<file path="src/rtl/pipe_idex_reg.sv">
// pipe_idex_reg
//   ID/EXE pipeline register between the decode stage and the ALU stage.
//   Carries operands, immediate, PC+4, destination register number and a
//   generic control vector, with a valid bit, hold (stall), bubble insertion
//   (flush) and two saturating performance counters.
//
// Ports
//   clock              rising-edge clock
//   reset              synchronous, active-high reset
//   d_valid            decode stage holds a real instruction
//   d_ctrl             decoded control vector
//   d_a, d_b           operands A and B
//   d_imm              extended immediate
//   d_pc4              PC+4
//   d_rn               destination register number
//   stall              hold stage contents
//   flush              replace stage contents with a bubble
//   cnt_clr            clear both performance counters
//   e_valid            execute-stage instruction valid
//   e_ctrl             registered control vector (zero whenever e_valid=0)
//   e_a, e_b, e_imm,
//   e_pc4              registered data fields
//   e_rn               registered destination (zero whenever e_valid=0)
//   stall_cnt          cycles spent stalled (saturating)
//   bubble_cnt         bubbles inserted (saturating)

module pipe_idex_reg #(
  parameter int DATA_W = 32,
  parameter int RN_W   = 5,
  parameter int CTRL_W = 10,
  parameter int CNT_W  = 16
) (
  input  logic              clock,
  input  logic              reset,
  input  logic              d_valid,
  input  logic [CTRL_W-1:0] d_ctrl,
  input  logic [DATA_W-1:0] d_a,
  input  logic [DATA_W-1:0] d_b,
  input  logic [DATA_W-1:0] d_imm,
  input  logic [DATA_W-1:0] d_pc4,
  input  logic [RN_W-1:0]   d_rn,
  input  logic              stall,
  input  logic              flush,
  input  logic              cnt_clr,
  output logic              e_valid,
  output logic [CTRL_W-1:0] e_ctrl,
  output logic [DATA_W-1:0] e_a,
  output logic [DATA_W-1:0] e_b,
  output logic [DATA_W-1:0] e_imm,
  output logic [DATA_W-1:0] e_pc4,
  output logic [RN_W-1:0]   e_rn,
  output logic [CNT_W-1:0]  stall_cnt,
  output logic [CNT_W-1:0]  bubble_cnt
);

  logic hold;
  logic bubble_load;

  // A flush always beats a stall, so a held instruction can be squashed.
  assign hold        = stall & ~flush;
  // e_valid gets freshly written with 0: flush, or an unstalled empty slot.
  assign bubble_load = flush | (~stall & ~d_valid);

  always_ff @(posedge clock) begin
    if (reset) begin
      e_valid <= 1'b0;
      e_ctrl  <= '0;
      e_rn    <= '0;
      e_a     <= '0;
      e_b     <= '0;
      e_imm   <= '0;
      e_pc4   <= '0;
    end else if (flush) begin
      // Data fields keep their old contents; only the side-effect bits die.
      e_valid <= 1'b0;
      e_ctrl  <= '0;
      e_rn    <= '0;
    end else if (!stall) begin
      e_valid <= d_valid;
      // Gating ctrl/rn keeps the invariant that a bubble never writes state.
      e_ctrl  <= d_valid ? d_ctrl : '0;
      e_rn    <= d_valid ? d_rn   : '0;
      e_a     <= d_a;
      e_b     <= d_b;
      e_imm   <= d_imm;
      e_pc4   <= d_pc4;
    end
  end

  always_ff @(posedge clock) begin
    if (reset || cnt_clr) begin
      stall_cnt  <= '0;
      bubble_cnt <= '0;
    end else begin
      if (hold && (stall_cnt != '1))
        stall_cnt <= stall_cnt + CNT_W'(1);
      if (bubble_load && (bubble_cnt != '1))
        bubble_cnt <= bubble_cnt + CNT_W'(1);
    end
  end

endmodule
</file>
<file path="config.mk">
export PLATFORM = ihp-sg13g2
export DESIGN_NAME = pipe_idex_reg
export DESIGN_NICKNAME = d
export VERILOG_FILES = /design/src/rtl/pipe_idex_reg.sv
export SDC_FILE = /design/constraint.sdc
export NUM_CORES = 1
export LEC_CHECK = 0
export BUFFER_PORTS_ARGS = -buffer_cell sg13g2_buf_2
export CAP_MARGIN = 20
export CORE_ASPECT_RATIO = 2
export CORE_MARGIN = 18
export CORE_UTILIZATION = 45
export CTS_CLUSTER_SIZE = 7
export DETAILED_ROUTE_END_ITERATION = 7
export PLACE_DENSITY_LB_ADDON = 0.15
export SYNTH_ARGS = -nofsm -noshare
export SYNTH_HDL_FRONTEND = slang
export SYNTH_SLANG_ARGS = --single-unit
</file>
<file path="constraint.sdc">
create_clock -name clock -period 1 [get_ports clock]
set_input_delay 0.1 -clock clock [delete_from_list [all_inputs] [get_ports clock]]
set_output_delay 0.1 -clock clock [all_outputs]
set_load 0.02 [all_outputs]
</file>
==> results of run 1 <==
[worst paths after layout]
path                      start              to  slack [ns]  cells after the start
setup reg to reg  bubble_cnt[7]   bubble_cnt[1]       -0.02                      6
hold / removal          cnt_clr  bubble_cnt[15]        0.04                      5
hold reg to reg       e_imm[21]       e_imm[21]        0.29                      2
setup / recovery  bubble_cnt[7]   bubble_cnt[1]       -0.02                      6
[sequential cells by signal, indices dropped and copies added (netlist names)]
register	count
bubble_cnt	16
e_a	32
e_b	32
e_ctrl	10
e_imm	32
e_pc4	32
e_rn	5
e_valid	1
stall_cnt	16
[worst max-delay path, stage by stage, from the launching register on]
cell and delay [ns]:
dfrbpq_2 0.18, nand4_1 0.12, buf_2 0.13, nor4_2 0.17
buf_1 0.14, nand2_2 0.08, a21oi_2 0.07
[cell type report]
| type | instances | area, sq um | share of cell area, % |
|---|---|---|---|
| tie cells | 176 | 1280 | 5.41 |
| flip-flops and latches | 176 | 8650 | 36.6 |
| inverters | 11 | 59.9 | 0.254 |
| clock buffers | 49 | 1500 | 6.37 |
| multi-input cells | 571 | 5010 | 21.2 |
| clock inverters | 16 | 87.1 | 0.369 |
| repair buffers | 629 | 7010 | 29.7 |
[power groups by stage]
stage                     clock network, W  registers [W]  logic, W
after CTS                          0.00716        0.00990   0.00151
after global placement                   0        0.00998   0.00114
after detailed placement                 0        0.00998   0.00115
after global routing               0.00752        0.00992   0.00168
final                              0.00714        0.00991   0.00156
after floorplan                          0         0.0101  0.000381
[cell usage in the layout (no fill, tap or decap), types with 5 or more instances in the layout]
cell,Yosys,final
buf_2,5,350
nand2_1,264,262
tiehi,1,176
dfrbpq_1,176,162
dlygate4sd3_1,0,143
a21oi_1,151,140
buf_1,51,102
buf_8,1,56
nor2_1,33,33
inv_1,11,27
buf_16,0,18
and2_1,16,16
a22oi_1,15,15
nand3_1,15,15
o21ai_1,15,15
dfrbpq_2,0,14
a21oi_2,1,12
nand4_1,11,11
buf_4,4,9
mux2_1,8,8
nor3_1,9,7
and4_1,6,6
or2_1,5,5
nor4_2,1,5
[logic make-up after synthesis]
| kind of cell | after synthesis | synth area share (%) |
|---|---|---|
| and+or+nand+nor | 376 | 21.2 |
| buffers and inverters | 72 | 3.96 |
| DFF | 176 | 61.3 |
| muxes | 8 | 1.03 |
| other | 1 | 0.0516 |
| AOI/OAI and AO/OA | 187 | 12.5 |
[layer usage]
layer   global-route usage [%]  up-vias  share of wire (%)
Metal5                       0        -               0.10
Metal4                   0.227       14                2.7
Metal3                    17.4      223                 42
Metal2                    31.8     3877                 55
Metal1                       -     4313                  -
[metrics by stage]
stage          worst slack, ns  hold slack, ns
4_1_cts                0.00289         0.00610
6_report               -0.0171          0.0370
3_3_place_gp           -0.0181           0.270
2_1_floorplan          -0.0359           0.206
5_1_grt                 -0.100          0.0102
3_5_place_dp            -0.149           0.272
[repair_timing]
item / CTS / global route
pin swaps: 0 / 36
cloned: 0 / 0
hold endpoints to repair: 143 / 0
setup buffers: 0 / 13
hold buffers: 143 / 0
endpoints found under the setup margin: 6 / 34
gates resized for setup: 5 / 28
==> impl_results.md, run 1 <==
* Number of remaining DRC errors at 0
* Slew headroom at 92.0%
* Distinct cells, synth at 29
* Share of the synthesized area in the top cell type at 61.3%
* Placed Cells at 1409
* Critical path launch point type: flop
* Final worst-path cycle share at 102%
* P&R area growth vs syn at 67.7%
* Iteration-0 DRC count of the detailed router at 456
* Max Clock Freq at 983 MHz
* Clock latency at the later pin of the worst-skew pair at 0.39 ns
* TritonCTS clock tree: done
* Post-route ant nets at 0
* Final hold violation count at 0
* Pwr Total at 0.0186 W
* Top cells by area, synth: dfrbpq_1 61%, nand2_1 14%, a21oi_1 9.7%, buf_1 2.6%, nor2_1 1.7%
* First-pass iteration count of the detailed router at 5
* Detail Route Metal4 WL at 1.14 mm
* Clock buffer count from CTS at 49
* WL final at 42.1 mm
* Sequential share of the synthesized area at 61.3%
* RSZ-0062 raised after global routing: yes
* Number of vias per cell at 5.18
* Pint at 0.0154 W
* Worst Skew at 0.0254 ns
* CP endpoint kind: flop
* CP max FO at 4
* Min Clock Period, post-route at 1.02 ns
* Synth cell count leaders: 264 x nand2_1, 176 x dfrbpq_1, 151 x a21oi_1
* Top Ports at 325
* Placed cell areas at 19400 sq um
* Diodes inserted at 0
* Row count at 65
* Slew Limit Fails at 0
* Switch share at 17.1%
* Clock power frac at 38.4%
* Die Area at 46100 sq um
* Final worst slack at -0.0171 ns
* Worst EP arrival at 1.26 ns
* I/O Buffers at 324
* Die height at 286 um
* Max-fanout violation count at 1
* Maximum VDD drop at 21.5 mV
* Crit Path Category: reg2reg
* Worst hold path class: in2reg
* Cell taking the most area after synthesis: dfrbpq_1
* Utilization after layout at 77.3%
* CORE AREA at 30500 sq um
* Die W at 161 um
* Congestion Overflow GR at 0
* Routability cong. at 0.575
* Max-Cap Viols at 0
* Power share of the combinational group at 8.4%
* Global-route usage over all layers at 11.9%
* Status: finished with violations
* Primary FF master, synth: dfrbpq_1
* Most common cell in the netlist: nand2_1
* Largest net degree at the start of global routing at 17
* Synth warn at 1
* Synthesized area at 14100 sq um
* Layout Nets at 1763
* Routed WL per cell at 25.9 um
* Fill count at 1230
* Antenna violations before repair at 0
* Proportion of layout cells with a drive suffix above 1 at 29.1%
* Tapcells at 0
* Total net switching power at 0.00319 W
* Finish-stage setup viols at 4
* Metal3 WL at 17.8 mm
* Setup TNS at -0.0275 ns
* Leakage at 650 nW
* Vias at 8427
* Metal2 WL at 23.1 mm
* FF+latch count, synth at 176
* Initial Util at 46.1%
* Violated checks: fanout limit, setup timing
* HPWL after detailed placement at 29.4 mm
* Vias in the first global route at 8384
* Htree depth at 5
* Clock-pin slew on the worst setup and hold paths at 0.03 ns
* Sequential share of power at 53.2%
* Final Non-Filler Cells at 1628
* Syn avg cell area at 17.2 sq um
* Root Driver: buf_8
* Sinks on Clock Net at 176
* Gate Count Post-Synth at 820
* Power Density at 789 nW/um^2
* Worst EP required at 1.24 ns
* Clock buffer depth at 3
* Worst slew pin tran at 0.201 ns
* First-pass GRT wire length at 61.7 mm
* Final instance area at 23600 sq um
Note: power is estimated with default switching activity, not from simulation.
==> run 2, diff against run 1 <==
--- a/config.mk
+++ b/config.mk
@@ -7,9 +7,11 @@
 export LEC_CHECK = 0
 export BUFFER_PORTS_ARGS = -buffer_cell sg13g2_buf_2
 export CAP_MARGIN = 20
+export CELL_PAD_IN_SITES_DETAIL_PLACEMENT = 0
+export CELL_PAD_IN_SITES_GLOBAL_PLACEMENT = 1
 export CORE_ASPECT_RATIO = 2
 export CORE_MARGIN = 18
-export CORE_UTILIZATION = 45
+export CORE_UTILIZATION = 35
 export CTS_CLUSTER_SIZE = 7
 export DETAILED_ROUTE_END_ITERATION = 7
 export PLACE_DENSITY_LB_ADDON = 0.15
==> run 2 against run 1 <==
The flow still finishes with violations (fanout limit, setup timing); worst hold slack improved by 0.082 ns; sequential share of layout area fell by 1.1 points; first-iteration DRC count decreased by 27%; fmax barely moved; final area increased by 3.2%; core utilization down 16 points; largest cell class unchanged; highest routed layer unchanged.
==> impl_results.md, run 2 (synthesis results as in run 1) <==
* Max-fanout violation count at 1
* Metal2 WL at 23.3 mm
* Worst EP required at 1.17 ns
* WL final at 42.0 mm
* Top Ports at 325
* Die W at 178 um
* Total net switching power at 0.00360 W
* Leakage at 1150 nW
* Worst EP arrival at 1.19 ns
* Critical path launch point type: flop
* Root Driver: buf_16
* Number of remaining DRC errors at 0
* Worst Skew at 0.00374 ns
* Pwr Total at 0.0214 W
* Vias at 8145
* Pint at 0.0178 W
* First-pass GRT wire length at 62.7 mm
* Register area at 8650 sq um
* Worst slew pin tran at 0.236 ns
* Slew headroom at 90.6%
* Place WS at -0.0465 ns
* Die height at 320 um
* R2r setup slk at -0.02 ns
* Htree depth at 5
* Final worst-path cycle share at 102%
* HPWL after detailed placement at 32.2 mm
* CP endpoint kind: flop
* Clock latency at the later pin of the worst-skew pair at 0.29 ns
* Sinks on Clock Net at 176
* First-pass iteration count of the detailed router at 6
* Commonest non-fill, non-tap cell in the layout: buf_2
* Initial Util at 35.6%
* Commonest cells after routing, fill and taps aside: 343 x buf_2, 263 x nand2_1, 176 x tiehi
* Maximum VDD drop at 23.6 mV
* Vias in the first global route at 8446
* Detail Route Metal4 WL at 979 um
* Violated checks: fanout limit, setup timing
* CORE AREA at 39500 sq um
* Largest net degree at the start of global routing at 17
* Max Clock Freq at 983 MHz
* Power share of the combinational group at 7.3%
* Clock buffer count from CTS at 49
* TritonCTS clock tree: done
* Fill count at 2023
* Worst setup startpoint: stall_cnt[4]
* Layout Nets at 1770
* Global-route usage over all layers at 9.90%
* Multi-input gate area at 5000 sq um
* Diodes inserted at 0
* Status: finished with violations
* Slew Limit Fails at 0
* Sequential share of power at 46.4%
* Proportion of layout cells with a drive suffix above 1 at 28.6%
* Finish-stage setup viols at 3
* Die Area at 56800 sq um
* Routability cong. at 0.547
* Crit Path Category: reg2reg
* Post-route ant nets at 0
* Worst hold path class: in2reg
* Number of vias per cell at 4.98
* Clock buffer depth at 3
* Switch share at 16.8%
* Top sig layer: Metal5
* Clock power frac at 46.3%
* Clock-pin slew on the worst setup and hold paths at 0.02 ns
* Min Clock Period, post-route at 1.02 ns
* Metal3 WL at 17.7 mm
* Final hold violation count at 0
* Max-Cap Viols at 0
* Hold Crit Start: cnt_clr
* RSZ-0062 raised after global routing: yes
* Routed WL per cell at 25.7 um
* Worst r2r src: stall_cnt[4]
* Final worst slack at -0.0174 ns
* Tapcells at 0
* Iteration-0 DRC count of the detailed router at 334
* Congestion Overflow GR at 0
* P&R area growth vs syn at 73.0%
* I/O Buffers at 324
* Antenna violations before repair at 0
* Power Density at 879 nW/um^2
* Row count at 74
* CP max FO at 3
[run 2: per-layer routing]
metal,vias up,GRT usage [%]
Metal4,2,0.155
Metal5,-,0
Metal3,143,14.6
Metal1,4338,-
Metal2,3662,25.9
[run 2: final timing paths]
path                                       to  depth (start not counted)
worst min-delay path             stall_cnt[0]                          5
worst min register to register        e_a[20]                          2
worst max register to register  stall_cnt[10]                          5
worst max-delay path            stall_cnt[10]                          5
[run 2: critical path, cell delays in order (launching register included)]
cell and delay, ns:
dfrbpq_2 0.20, nand4_1 0.17, nor3_2 0.12, buf_2 0.11, nand3_1 0.13, mux2_1 0.17
[run 2: repair_timing]
action | 4_1_cts | 5_1_grt
hold endpoints to repair | 143 | 0
endpoints found under the setup margin | 8 | 31
gates resized for setup | 1 | 19
pin swaps | 6 | 33
hold buffers | 143 | 0
cloned | 0 | 0
setup buffers | 3 | 8
[run 2: metrics by stage]
step	setup TNS, ns	std cells	area (sq um)	util (%)	hold WS (ns)
after floorplan	-0.144	995	15400	-	0.206
after global placement	-0.368	1416	19500	49.5	0.269
after detailed placement	-1.08	1416	19500	49.5	0.275
after CTS	0	1627	24200	61.3	0.0977
after global routing	-1.47	1635	24300	61.7	0.113
final	-0.0293	1635	24300	61.7	0.119
[run 2: power groups by stage]
| stage | registers (W) | clock network (W) | logic, W |
|---|---|---|---|
| 2_1_floorplan | 0.0101 | 0 | 0.000381 |
| 3_3_place_gp | 0.00998 | 0 | 0.00118 |
| 3_5_place_dp | 0.00999 | 0 | 0.00118 |
| 4_1_cts | 0.00992 | 0.00999 | 0.00154 |
| 5_1_grt | 0.00994 | 0.0103 | 0.00170 |
| 6_report | 0.00992 | 0.00991 | 0.00155 |
[run 2: area by class of cell]
| cell class | count | area share [%] |
|---|---|---|
| clock buffer | 49 | 9.13 |
| clock inverter | 16 | 0.358 |
| sequential | 176 | 35.5 |
| timing repair buffer | 636 | 29.0 |
| multi-input combinational | 571 | 20.5 |
| tie | 176 | 5.25 |
| inverter | 11 | 0.246 |
==> run 3, diff against run 2 <==
--- a/config.mk
+++ b/config.mk
@@ -15,6 +15,8 @@
 export CTS_CLUSTER_SIZE = 7
 export DETAILED_ROUTE_END_ITERATION = 7
 export PLACE_DENSITY_LB_ADDON = 0.15
+export REMOVE_ABC_BUFFERS = 1
+export SKIP_CTS_REPAIR_TIMING = 1
 export SYNTH_ARGS = -nofsm -noshare
 export SYNTH_HDL_FRONTEND = slang
 export SYNTH_SLANG_ARGS = --single-unit
==> run 3 against run 2 <==
The flow still finishes with violations (fanout limit, setup timing); core utilization up 0.36 points; clock power about the same; clock skew is 0.0026 ns higher; clock-buffer cell count stayed put; routed wire length shrank 1.4%; final cell count is 1.2% higher; critical path depth up 1; non-clock buffer count increased by 20; final area grew 0.58%.
==> impl_results.md, run 3 (synthesis results as in run 1) <==
* Status: finished with violations
* Violated checks: fanout limit, setup timing
* Metal2 WL at 22.8 mm
* Die W at 178 um
* TritonCTS clock tree: done
* Antenna violations before repair at 0
* First-pass iteration count of the detailed router at 6
* Commonest cells after routing, fill and taps aside: 351 x buf_2, 262 x nand2_1, 176 x tiehi
* Congestion Overflow GR at 0
* Worst Hold Slack at 0.00751 ns
* Max-Cap Viols at 0
* Tapcells at 0
* Setup TNS at -0.493 ns
* Layout Nets at 1790
* Worst EP arrival at 1.24 ns
* Final instance area at 24500 sq um
* Place WS at -0.120 ns
* Commonest non-fill, non-tap cell in the layout: buf_2
* Max Clock Freq at 929 MHz
* WL final at 41.5 mm
* Iteration-0 DRC count of the detailed router at 448
* Metal3 WL at 18.0 mm
* Detail Route Metal4 WL at 590 um
* Leakage at 1140 nW
* Proportion of layout cells with a drive suffix above 1 at 28.3%
* Power Density at 873 nW/um^2
* Global-route usage over all layers at 9.13%
* Crit Path Category: reg2reg
* Htree depth at 5
* Slew headroom at 90.0%
* First-pass GRT wire length at 57.3 mm
* Die Area at 56800 sq um
* Diodes inserted at 0
* Number of vias per cell at 4.93
* Largest net degree at the start of global routing at 17
* Clock buffer count from CTS at 49
* Worst slew pin tran at 0.250 ns
* Die height at 320 um
* Number of remaining DRC errors at 0
* I/O Buffers at 324
* CP max FO at 3
* Finish-stage setup viols at 18
* Final hold violation count at 0
* Vias in the first global route at 7953
* Maximum VDD drop at 20.9 mV
* P&R area growth vs syn at 74.0%
* Max-fanout violation count at 1
* Worst hold path class: in2reg
* Clock-pin slew on the worst setup and hold paths at 0.02 ns
* Initial Util at 35.6%
* Slew Limit Fails at 0
* HPWL after detailed placement at 32.1 mm
* Final worst slack at -0.0759 ns
* Sinks on Clock Net at 176
* Placed cell areas at 19500 sq um
* Routed WL per cell at 25.1 um
* Final worst-path cycle share at 108%
* Row count at 74
* CP endpoint kind: flop
* Clock latency at the later pin of the worst-skew pair at 0.29 ns
* Critical path launch point type: flop
* Min Clock Period, post-route at 1.08 ns
* RSZ-0062 raised after global routing: yes
* Routability cong. at 0.550
* Post-route ant nets at 0
* Top Ports at 325
* Worst EP required at 1.17 ns
* CORE AREA at 39500 sq um
* Worst Skew at 0.00631 ns
* Vias at 8161
* Clock buffer depth at 3
* Root Driver: buf_16
## run 3: cell types whose count changed in the layout (fill, tap and decap cells not counted), sizes merged
cell and delta:
buf +21, dlygate4sd3 -1
## run 3: worst paths after layout
check,start,end,slack [ns],cells after the start
hold reg to reg,e_pc4[1],e_pc4[1],0.29,2
setup / recovery,bubble_cnt[0],bubble_cnt[9],-0.08,6
setup reg to reg,bubble_cnt[0],bubble_cnt[9],-0.08,6
hold / removal,d_pc4[13],e_pc4[13],0.008,3
## run 3: per-stage QoR
stage               instances  total power [W]  utilization, %
floorplan                 934           0.0104               -
global route             1655           0.0220            62.0
global placement         1429           0.0112            49.4
detailed placement       1429           0.0112            49.4
CTS                      1494           0.0211            55.3
finish                   1655           0.0214            62.0
## run 3: routing by layer
metal   part of all wire (%)  global-route usage, %  vias to the layer above
Metal1                     -                      -                     4370
Metal2                    55                   22.8                     3680
Metal3                    44                   14.5                      111
Metal4                   1.4                      0                        0
Metal5                     0                      0                        -
## run 3: critical path, cell delays in order, from the launching register on
cell and delay (ns):
dfrbpq_1 0.18, nand3_1 0.10, a21o_2 0.19, buf_2 0.10, buf_8 0.07, nor4_2 0.13, mux2_1 0.19
## run 3: cell type report
class | count | area (sq um)
Timing Repair Buffer | 656 | 7180
Tie cell | 176 | 1280
Inverter | 11 | 59.9
Fill cell | 2047 | 15000
Clock buffer | 49 | 2220
Sequential cell | 176 | 8640
Clock inverter | 16 | 87.1
Multi-Input combinational cell | 571 | 5030
## run 3: report_power, final
part / internal (W) / switching [W]
Sequential: 0.00984 / 0.0000744
Clock: 0.00714 / 0.00277
Combinational: 0.000802 / 0.000746
